<file path="src/rtl/regb_dump_tx_if.sv">
// Bus bundle between the register-dump transmitter and its surroundings:
// dump request, register-file read port, serial line and status.
interface regb_dump_tx_if #(
  parameter int ADDR_W = 4
);
  logic              start;
  logic [ADDR_W-1:0] rf_addr;
  logic [7:0]        rf_data;
  logic              tx;
  logic              busy;
  logic              done;

  modport master (
    input  start,
    input  rf_data,
    output rf_addr,
    output tx,
    output busy,
    output done
  );

  modport slave (
    output start,
    output rf_data,
    input  rf_addr,
    input  tx,
    input  busy,
    input  done
  );
endinterface

</file>
<file path="src/rtl/regb_dump_tx.sv">
// Walks registers FIRST_REG..LAST_REG and sends each as two 8N1 UART frames:
// the register index byte, then the register value byte.
module regb_dump_tx #(
  parameter int CLKS_PER_BIT = 4,
  parameter int ADDR_W       = 4,
  parameter int FIRST_REG    = 1,
  parameter int LAST_REG     = 3
) (
  input  logic           clk,
  input  logic           reset,
  regb_dump_tx_if.master bus
);
  localparam int                CW        = $clog2(CLKS_PER_BIT);
  localparam logic [CW-1:0]     CNT_LAST  = CW'(CLKS_PER_BIT - 1);
  localparam logic [ADDR_W-1:0] IDX_FIRST = ADDR_W'(FIRST_REG);
  localparam logic [ADDR_W-1:0] IDX_LAST  = ADDR_W'(LAST_REG);

  typedef enum logic [2:0] {IDLE, LOAD, START, DATA, STOP} state_t;
  typedef enum logic {INDEX, VALUE} phase_t;

  state_t            state, state_nxt;
  phase_t            phase, phase_nxt;
  logic [ADDR_W-1:0] idx, idx_nxt;
  logic [7:0]        shift_q, shift_nxt;
  logic [CW-1:0]     cnt, cnt_nxt;
  logic [2:0]        bit_idx, bit_nxt;
  logic              done_q, done_nxt;

  always_ff @(posedge clk or posedge reset) begin
    if (reset) begin
      state   <= IDLE;
      phase   <= INDEX;
      idx     <= IDX_FIRST;
      shift_q <= 8'hFF;
      cnt     <= '0;
      bit_idx <= '0;
      done_q  <= 1'b0;
    end else begin
      state   <= state_nxt;
      phase   <= phase_nxt;
      idx     <= idx_nxt;
      shift_q <= shift_nxt;
      cnt     <= cnt_nxt;
      bit_idx <= bit_nxt;
      done_q  <= done_nxt;
    end
  end

  // cnt times each serial bit; it only wraps on the last cycle of a bit
  always_comb begin
    state_nxt = state;
    phase_nxt = phase;
    idx_nxt   = idx;
    shift_nxt = shift_q;
    cnt_nxt   = cnt;
    bit_nxt   = bit_idx;
    done_nxt  = 1'b0;
    case (state)
      IDLE: begin
        idx_nxt   = IDX_FIRST;
        phase_nxt = INDEX;
        cnt_nxt   = '0;
        bit_nxt   = '0;
        if (bus.start) state_nxt = LOAD;
      end
      LOAD: begin
        shift_nxt = (phase == INDEX) ? 8'(idx) : bus.rf_data;
        cnt_nxt   = '0;
        state_nxt = START;
      end
      START: begin
        if (cnt == CNT_LAST) begin
          cnt_nxt   = '0;
          bit_nxt   = '0;
          state_nxt = DATA;
        end else begin
          cnt_nxt = cnt + 1'b1;
        end
      end
      DATA: begin
        if (cnt == CNT_LAST) begin
          cnt_nxt   = '0;
          shift_nxt = shift_q >> 1;
          if (bit_idx == 3'd7) state_nxt = STOP;
          else                 bit_nxt   = bit_idx + 3'd1;
        end else begin
          cnt_nxt = cnt + 1'b1;
        end
      end
      STOP: begin
        if (cnt == CNT_LAST) begin
          cnt_nxt = '0;
          if (phase == INDEX) begin
            phase_nxt = VALUE;
            state_nxt = LOAD;
          end else if (idx != IDX_LAST) begin
            idx_nxt   = idx + 1'b1;
            phase_nxt = INDEX;
            state_nxt = LOAD;
          end else begin
            idx_nxt   = IDX_FIRST;
            phase_nxt = INDEX;
            done_nxt  = 1'b1;
            state_nxt = IDLE;
          end
        end else begin
          cnt_nxt = cnt + 1'b1;
        end
      end
      default: state_nxt = IDLE;
    endcase
  end

  // Line level comes straight from state so reset forces idle without a clock
  always_comb begin
    case (state)
      START:   bus.tx = 1'b0;
      DATA:    bus.tx = shift_q[0];
      default: bus.tx = 1'b1;
    endcase
  end

  assign bus.busy    = (state != IDLE);
  assign bus.done    = done_q;
  assign bus.rf_addr = idx;
endmodule

</file>
<file path="src/flat_wrapper.sv">
// flat-port wrapper written by rule: the top's interface ports become plain ports
module regb_dump_tx_flat 
#(
  parameter int CLKS_PER_BIT = 4,
  parameter int ADDR_W       = 4,
  parameter int FIRST_REG    = 1,
  parameter int LAST_REG     = 3
)
  (clk, reset, bus_start, bus_rf_data, bus_rf_addr, bus_tx, bus_busy, bus_done);
  regb_dump_tx_if #(.ADDR_W(ADDR_W)) bus_i ();
  input  logic clk;
  input  logic reset;
  input wire logic [$bits(bus_i.start)-1:0] bus_start;
  input wire logic [$bits(bus_i.rf_data)-1:0] bus_rf_data;
  output wire logic [$bits(bus_i.rf_addr)-1:0] bus_rf_addr;
  output wire logic [$bits(bus_i.tx)-1:0] bus_tx;
  output wire logic [$bits(bus_i.busy)-1:0] bus_busy;
  output wire logic [$bits(bus_i.done)-1:0] bus_done;
  assign bus_i.start = bus_start;
  assign bus_i.rf_data = bus_rf_data;
  assign bus_rf_addr = bus_i.rf_addr;
  assign bus_tx = bus_i.tx;
  assign bus_busy = bus_i.busy;
  assign bus_done = bus_i.done;
  regb_dump_tx #(.CLKS_PER_BIT(CLKS_PER_BIT), .ADDR_W(ADDR_W), .FIRST_REG(FIRST_REG), .LAST_REG(LAST_REG)) u_core (.clk(clk), .reset(reset), .bus(bus_i));
endmodule
</file>
<file path="config.mk">
export PLATFORM = ihp-sg13g2
export DESIGN_NAME = regb_dump_tx_flat
export DESIGN_NICKNAME = d
export VERILOG_FILES = /design/src/rtl/regb_dump_tx_if.sv /design/src/rtl/regb_dump_tx.sv /design/src/flat_wrapper.sv
export SDC_FILE = /design/constraint.sdc
export NUM_CORES = 1
export LEC_CHECK = 0
export ABC_CLOCK_PERIOD_IN_PS = 1100
export BUFFER_PORTS_ARGS = -buffer_cell sg13g2_buf_2
export CAP_MARGIN = 20
export CORE_MARGIN = 20
export CORE_UTILIZATION = 57
export CTS_CLUSTER_DIAMETER = 40
export CTS_CLUSTER_SIZE = 4
export DETAILED_ROUTE_END_ITERATION = 7
export PLACE_DENSITY = 0.86
export RECOVER_POWER = 50
export SKIP_CTS_REPAIR_TIMING = 1
export SLEW_MARGIN = 20
export SYNTH_ARGS = -nofsm -noshare
export SYNTH_HDL_FRONTEND = slang
export SYNTH_SLANG_ARGS = --single-unit
export TNS_END_PERCENT = 100
</file>
<file path="constraint.sdc">
create_clock -name clk -period 1.1 [get_ports clk]
set_input_delay 0.11 -clock clk [delete_from_list [all_inputs] [get_ports clk]]
set_output_delay 0.11 -clock clk [all_outputs]
set_load 0.02 [all_outputs]
</file>
==> results of run 1 <==
-- routing by layer --
metal,GRT usage [%],wire (µm),vias to the layer above
Metal2,15.5,2220,525
Metal4,0,197,0
Metal5,0,0,-
Metal3,8.04,1730,55
Metal1,-,-,568
-- cells in the mapped netlist, drive strengths merged, types with 2 or more instances --
library cell / count / area [µm²]
a21oi: 13 / 123
a21o: 4 / 50.8
nor2b: 3 / 34.5
nor4: 3 / 32.7
o21ai: 16 / 145
nor2: 10 / 72.6
dfrbpq: 22 / 1080
nand3: 4 / 36.3
a22oi: 3 / 32.5
nor3: 8 / 72.6
mux2: 10 / 181
inv: 9 / 49.0
and2: 3 / 27.2
nand4: 4 / 43.5
nand2b: 2 / 18.1
nand2: 12 / 90.7
buf: 8 / 143
or2: 3 / 29.0
-- flip-flops by register name (all words and copies together), names as in the netlist --
signal	count
u_core.bus.done	1
u_core.shift_q	8
u_core.bit_idx	3
u_core.cnt	2
u_core.state	3
u_core.bus.rf_addr	4
u_core.phase	1
-- cells by family (layout without fill, tap and decap cells) --
group           Yosys count  in the layout  share of synthesized area, %
simple gates             55             55                          21.3
compound gates           37             37                          15.7
flops                    22             22                          46.3
buf+inv                  17             45                          8.26
mux                      10             10                          7.79
xor+xnor                  1              1                         0.624
-- where the power goes --
group	total [mW]	internal [mW]	switching (mW)
combinational	0.732	0.334	0.398
clock	0.272	0.0965	0.175
sequential	1.51	1.37	0.141
total	2.52	1.80	0.714
-- per-stage QoR --
stage | cells | cell area [µm²] | hold slack (ns) | setup WS [ns]
6_report | 170 | 2490 | 0.149 | 0.0622
5_1_grt | 170 | 2490 | 0.139 | -0.0127
4_1_cts | 170 | 2490 | 0.139 | 0.0479
3_5_place_dp | 163 | 2430 | 0.308 | 0.0694
3_3_place_gp | 163 | 2430 | 0.294 | 0.127
2_1_floorplan | 142 | 2330 | 0.269 | 0.161
-- final timing paths --
kind / endpoint / slack [ns] / depth (start not counted)
worst max-delay path: u_core.state[0] / 0.06 / 5
worst min-delay path: u_core.shift_q[5] / 0.15 / 3
worst max register to register: u_core.state[0] / 0.06 / 5
worst min register to register: u_core.shift_q[6] / 0.32 / 2
max in group asynchronous: u_core.shift_q[0] / 0.52 / 3
min in group asynchronous: u_core.state[1] / 0.28 / 2
-- cell type report --
type / instances / area, µm² / area share [%]
timing repair buffer: 29 / 243 / 9.75
inverter: 9 / 49.0 / 1.97
clock inverter: 2 / 10.9 / 0.437
clock buffer: 5 / 45.4 / 1.82
sequential: 22 / 1080 / 43.4
multi-input combinational: 103 / 1060 / 42.6
-- critical path, delay by kind of cell (launching register included) --
kind                   cells  cell delay [ns]
muxes                      1             0.15
DFF                        1             0.24
buffers and inverters      1             0.12
and+or+nand+nor            2             0.34
AOI/OAI and AO/OA          1             0.08
==> flow_summary.yaml, run 1 <==
sta:
  drv_fanout: 0
  setup_viol: 0
  period_minus_slack_ns: 1.04
  post-route-period-util_pct: 94.3
  clock-skew-final_ns: 0.00695
  maxSlewHeadroom_pct: 90.3
  slew_viol_final: 0
  rsz0062_at_grt: "yes"
  setup_tns_ns: 0
  max_freq_mhz: 964
  hold_viol: 0
  timing_worst_slew_pin_value_ns: 0.242
synth:
  seq_area_frac_synth_pct: 46.3
  avgSynthCellArea_um2: 16.4
  synthesis.instances: 142
  synth_cell_types: 31
  synth_seq_cells: 22
  synth_warnings: 1
  syn-cell-area_um2: 2330
  synth_ff_type: "dfrbpq_1"
  syn_nets: 153
cts:
  clkSlewWorstSetupHoldPaths_ns: 0.07
  clk_latency_ns: 0.20
  cts_tree: "built"
  clock_sinks: 22
  max-clock-path-buffers: 2
  htree_levels: 2
  cts_buffers: 5
  clock-root-buffer: "buf_2"
setup_path:
  critPathMaxStageDelay_ns: 0.24
  path_cells: "buf_1 > or2_2 > nor3_1 > a221oi_1 > mux2_1"
  reg2reg_from: "u_core.state[1]"
  crit_path_end_kind: "flip-flop"
  cp.arrival_ns: 1.13
  startpoint_type: "flip-flop"
  crit_required_ns: 1.20
  cpMaxStageDelayCell: "dfrbpq_2"
  path_max_fanout: 8
  crit_start: "u_core.state[1]"
  path_class: "reg -> reg"
die:
  fp.dieH_um: 104
  core_um2: 3830
  die_w_um: 104
  io_pins: 18
  initial_utilization_pct: 60.7
  row_count: 16
  die_area_um2: 10800
  nWellTaps: 0
global_routing:
  grt.overflow.total: 0
  grt_pass1_vias: 1096
  grt_antenna_before_repair: 0
  grt_max_degree: 9
  grt_usage_pct: 5.63
  grt_pass1_wl_mm: 6.69
finish:
  final_cell_mix: "buf_2 (23), dfrbpq_1 (20), o21ai_1 (16)"
  layout_commonest_cell: "buf_2"
  diodes: 0
  fill_cells: 201
  num-nets-final: 181
  area_growth_pct: 7.09
  final_util_pct: 65.1
  drive_gt1_share_pct: 18.8
placement:
  port_buffers: 17
  finalWeightedCongestion: 0.472
  dp_hpwl_mm: 3.15
power:
  ir_drop_mv: 6.37
  fin_total_pwr_mw: 2.52
  power_density_nw_per_um2: 1010
  leakagePower_nw: 96.1
drt:
  viasPerCell: 6.75
  antenna_left: 0
  wl_per_cell_um: 24.4
  drcViolationCount: 0
  vias: 1148
  drtIter0Drc: 102
  dr.pass1.iters: 4
  wirelength_mm: 4.14
min_path:
  hold_class: "in -> reg"
  hold_path_startpoint: "bus_rf_data[5]"
run:
  cap_violations: 0
outcome:
  outcome: "finished, final reports clean"
Note: power is estimated with default switching activity, not from simulation.
==> run 2: changes to the inputs <==
==> constraint.sdc (replaced) <==
create_clock -name clk -period 1.1 [get_ports clk]
set_input_delay 0.11 -clock clk [delete_from_list [all_inputs] [get_ports clk]]
set_output_delay 0.11 -clock clk [all_outputs]
set_load 0.1 [all_outputs]
==> flow_summary.yaml, run 2 (synthesis gave the netlist of run 1 again) <==
outcome:
  outcome: "finished, final reports clean"
setup_path:
  critPathMaxStageDelay_ns: 0.26
  path_class: "reg -> reg"
  reg2reg_from: "u_core.cnt[0]"
  crit_required_ns: 1.20
  crit_path_end_kind: "flip-flop"
  cpMaxStageDelayCell: "dfrbpq_1"
  path_cells: "and2_1 > nand3_1 > nor4_1 > a21o_1"
  startpoint_type: "flip-flop"
  cp.arrival_ns: 1.11
  path_max_fanout: 8
  crit_start: "u_core.cnt[0]"
sta:
  setup_viol: 0
  timing_worst_slew_pin_value_ns: 0.424
  max_freq_mhz: 988
  whs_ns: 0.152
  post-route-period-util_pct: 92.0
  drv_fanout: 0
  clock-skew-final_ns: 0.0107
  maxSlewHeadroom_pct: 83.1
  hold_viol: 0
  setup_tns_ns: 0
  period_minus_slack_ns: 1.01
  rsz0062_at_grt: "no"
  slew_viol_final: 0
drt:
  drcViolationCount: 0
  vias: 1109
  antenna_left: 0
  viasPerCell: 6.45
  drtIter0Drc: 71
  dr.pass1.iters: 4
  wirelength_mm: 4.09
  wl_per_cell_um: 23.8
min_path:
  hold_path_startpoint: "bus_rf_data[4]"
  hold_class: "in -> reg"
die:
  io_pins: 18
  die_area_um2: 10800
  row_count: 16
  die_w_um: 104
  nWellTaps: 0
  fp.dieH_um: 104
  core_um2: 3830
  initial_utilization_pct: 60.7
placement:
  finalWeightedCongestion: 0.458
  dp_hpwl_mm: 3.25
  port_buffers: 17
finish:
  multi_input_area_um2: 1060
  final-seq-area_um2: 1080
  diodes: 0
  top_register: "u_core.shift_q"
  layout_commonest_cell: "buf_2"
  largest_reg_flops: 8
  final_cell_mix: "buf_2 (21), dfrbpq_1 (20), o21ai_1 (16)"
  final_util_pct: 65.9
  num-nets-final: 182
  drive_gt1_share_pct: 17.4
  fill_cells: 194
  area_growth_pct: 8.50
cts:
  clkSlewWorstSetupHoldPaths_ns: 0.07
  htree_levels: 2
  max-clock-path-buffers: 2
  cts_buffers: 5
  cts_tree: "built"
  clock_sinks: 22
  clk_latency_ns: 0.21
  clock-root-buffer: "buf_2"
power:
  ir_drop_mv: 7.81
  fin_total_pwr_mw: 2.63
  power_density_nw_per_um2: 1040
  leakagePower_nw: 94.7
global_routing:
  grt_max_degree: 9
  grt_pass1_vias: 1057
  grt_usage_pct: 5.50
  grt_antenna_before_repair: 0
  grt.overflow.total: 0
  grt_pass1_wl_mm: 6.48
run:
  cap_violations: 0
## run 2: changes by cell type in the layout (fill, tap and decap cells not counted), sizes merged
cell  change
buf       +2
## run 2: per-layer routing
metal | track usage (%) | wire, µm
Metal2 | 16.1 | 2370
Metal3 | 7.13 | 1590
Metal4 | 0 | 126
Metal5 | 0 | 0
## run 2: worst paths after layout
path	endpoint	slack, ns	cells after the start
max in group asynchronous	u_core.phase	0.53	3
min reg2reg	u_core.shift_q[6]	0.32	2
max	u_core.bus.rf_addr[2]	0.09	4
min in group asynchronous	u_core.cnt[0]	0.26	2
min	u_core.shift_q[4]	0.15	3
max reg2reg	u_core.bus.rf_addr[2]	0.09	4
## run 2: power by group
group | total, mW | switching [mW] | internal, mW
Sequential | 1.52 | 0.147 | 1.38
Combinational | 0.826 | 0.467 | 0.359
Clock | 0.280 | 0.174 | 0.106
## run 2: through the flow
stage	area (µm²)	worst slack, ns	std cells
floorplan	2340	-0.00602	142
global placement	2460	0.172	164
detailed placement	2460	0.108	164
CTS	2530	-0.000107	172
global route	2530	0.00633	172
finish	2530	0.0879	172
## run 2: critical path, delay by kind of cell, from the launching register on
kind	cells	cell delay, ns
AO/OA/AOI/OAI	1	0.11
flip-flops	1	0.26
AND/OR/NAND/NOR	3	0.53
## run 2: final cells by class
| type | count | area share, % |
|---|---|---|
| repair buffers | 30 | 10.7 |
| inverters | 9 | 2.16 |
| clock inverters | 2 | 0.431 |
| multi-input cells | 103 | 41.8 |
| clock buffers | 6 | 2.08 |
| flip-flops and latches | 22 | 42.8 |
==> run 3: changes to the inputs <==
--- a/config.mk
+++ b/config.mk
@@ -8,12 +8,13 @@
 export ABC_CLOCK_PERIOD_IN_PS = 1100
 export BUFFER_PORTS_ARGS = -buffer_cell sg13g2_buf_2
 export CAP_MARGIN = 20
-export CORE_MARGIN = 20
-export CORE_UTILIZATION = 57
+export CORE_ASPECT_RATIO = 0.9
+export CORE_UTILIZATION = 25
 export CTS_CLUSTER_DIAMETER = 40
 export CTS_CLUSTER_SIZE = 4
 export DETAILED_ROUTE_END_ITERATION = 7
-export PLACE_DENSITY = 0.86
+export GPL_TIMING_DRIVEN = 0
+export PLACE_DENSITY = 0.47
 export RECOVER_POWER = 50
 export SKIP_CTS_REPAIR_TIMING = 1
 export SLEW_MARGIN = 20
==> flow_summary.yaml, run 3 (synthesis gave the netlist of run 1 again) <==
die:
  die_w_um: 137
  core_um2: 8810
  io_pins: 18
  nWellTaps: 0
  fp.dieH_um: 127
  die_area_um2: 17300
  row_count: 23
  initial_utilization_pct: 26.4
run:
  cap_violations: 0
drt:
  viasPerCell: 6.20
  drtIter0Drc: 62
  antenna_left: 0
  wirelength_mm: 4.58
  vias: 1134
  wl_metal3_mm: 2.14
  wl_per_cell_um: 25.0
  dr.pass1.iters: 4
  wl_metal2_mm: 2.39
  dr_wl_metal4_um: 60
  drcViolationCount: 0
setup_path:
  cp.arrival_ns: 0.92
  path_max_fanout: 8
  cpMaxStageDelayCell: "dfrbpq_2"
  crit_path_end_kind: "output pin"
  critPathMaxStageDelay_ns: 0.23
  crit_path_frequent_cell: "buf_16"
  crit_required_ns: 0.99
  path_class: "reg -> out"
  path_cells: "buf_16 > buf_16 > nor2b_2 > o21ai_1 > buf_8"
  startpoint_type: "flip-flop"
finish:
  final_cell_mix: "dfrbpq_1 (19), buf_2 (16), o21ai_1 (16)"
  final_cells: 183
  diodes: 0
  layout_commonest_cell: "dfrbpq_1"
  drive_gt1_share_pct: 24.6
  top_register: "u_core.shift_q"
  num-nets-final: 193
  area_growth_pct: 20.5
  largest_reg_flops: 8
  postLayoutCellArea_um2: 2810
global_routing:
  grt.overflow.total: 0
  grt_antenna_before_repair: 0
  grt_usage_pct: 3.77
  grt_pass1_wl_mm: 7.11
  grt_max_degree: 9
  grt_pass1_vias: 1141
sta:
  rsz0062_at_grt: "no"
  period_minus_slack_ns: 1.03
  timing_worst_slew_pin_value_ns: 0.420
  max_freq_mhz: 970
  post-route-period-util_pct: 93.7
  hold_viol: 0
  maxSlewHeadroom_pct: 83.3
  clock-skew-final_ns: 0.00373
  drv_fanout: 0
  slew_viol_final: 0
  setup_viol: 0
power:
  leakagePower_nw: 387
  ir_drop_mv: 11.5
  power_density_nw_per_um2: 1030
cts:
  clock_sinks: 22
  htree_levels: 2
  cts_buffers: 5
  cts_tree: "built"
  clkSlewWorstSetupHoldPaths_ns: 0.05
  clock-root-buffer: "buf_4"
  max-clock-path-buffers: 2
  clk_latency_ns: 0.19
placement:
  dp_hpwl_mm: 3.47
  place_area_um2: 2570
  place_inst: 170
  port_buffers: 17
  finalWeightedCongestion: 0.458
min_path:
  hold_class: "in -> reg"
outcome:
  outcome: "finished, final reports clean"
[run 3: area by class of cell]
type | instances | area [µm²]
buffer | 7 | 120
clock buffer | 6 | 79.8
clock inverter | 2 | 10.9
fill | 603 | 6000
inverter | 9 | 56.2
multi-input combinational | 103 | 1070
sequential | 22 | 1080
timing repair buffer | 34 | 385
[run 3: path summary, 6_finish.rpt]
path	from	end	slack, ns	cells past startpoint
min	bus_rf_data[7]	u_core.shift_q[7]	0.15	3
max reg2reg	u_core.state[1]	u_core.state[0]	0.07	6
max	u_core.state[1]	bus_tx	0.07	5
min in group asynchronous	reset	u_core.shift_q[6]	0.23	3
min reg2reg	u_core.shift_q[1]	u_core.shift_q[1]	0.31	2
max in group asynchronous	reset	u_core.bit_idx[1]	0.55	4
[run 3: power by group]
part | switching [mW] | internal, mW
clock network | 0.190 | 0.183
registers | 0.141 | 1.39
logic | 0.497 | 0.481
total | 0.829 | 2.05
[run 3: through the flow]
step	TNS, ns	power (mW)	setup slack [ns]	hold WS, ns	util [%]
2_1_floorplan	-0.00602	2.21	-0.00602	0.269	-
3_3_place_gp	0	2.38	0.114	0.296	28.3
3_5_place_dp	-1.28	2.43	-0.185	0.296	29.2
4_1_cts	-1.95	2.81	-0.381	0.139	30.2
5_1_grt	0	3.05	0.00355	0.139	31.9
6_report	0	2.88	0.0688	0.146	31.9
[run 3: worst max-delay path: cells and delay by family (launching register included)]
family / cells / cell delay, ns
buffers and inverters: 3 / 0.29
and+or+nand+nor: 1 / 0.12
DFF: 1 / 0.23
AOI/OAI and AO/OA: 1 / 0.09
[run 3: layer usage]
layer / track usage (%) / share of wire, % / up-vias
Metal4: 0 / 1.3 / 0
Metal2: 8.70 / 52 / 519
Metal3: 6.59 / 47 / 16
Metal5: 0 / 0 / -
Metal1: - / - / 599
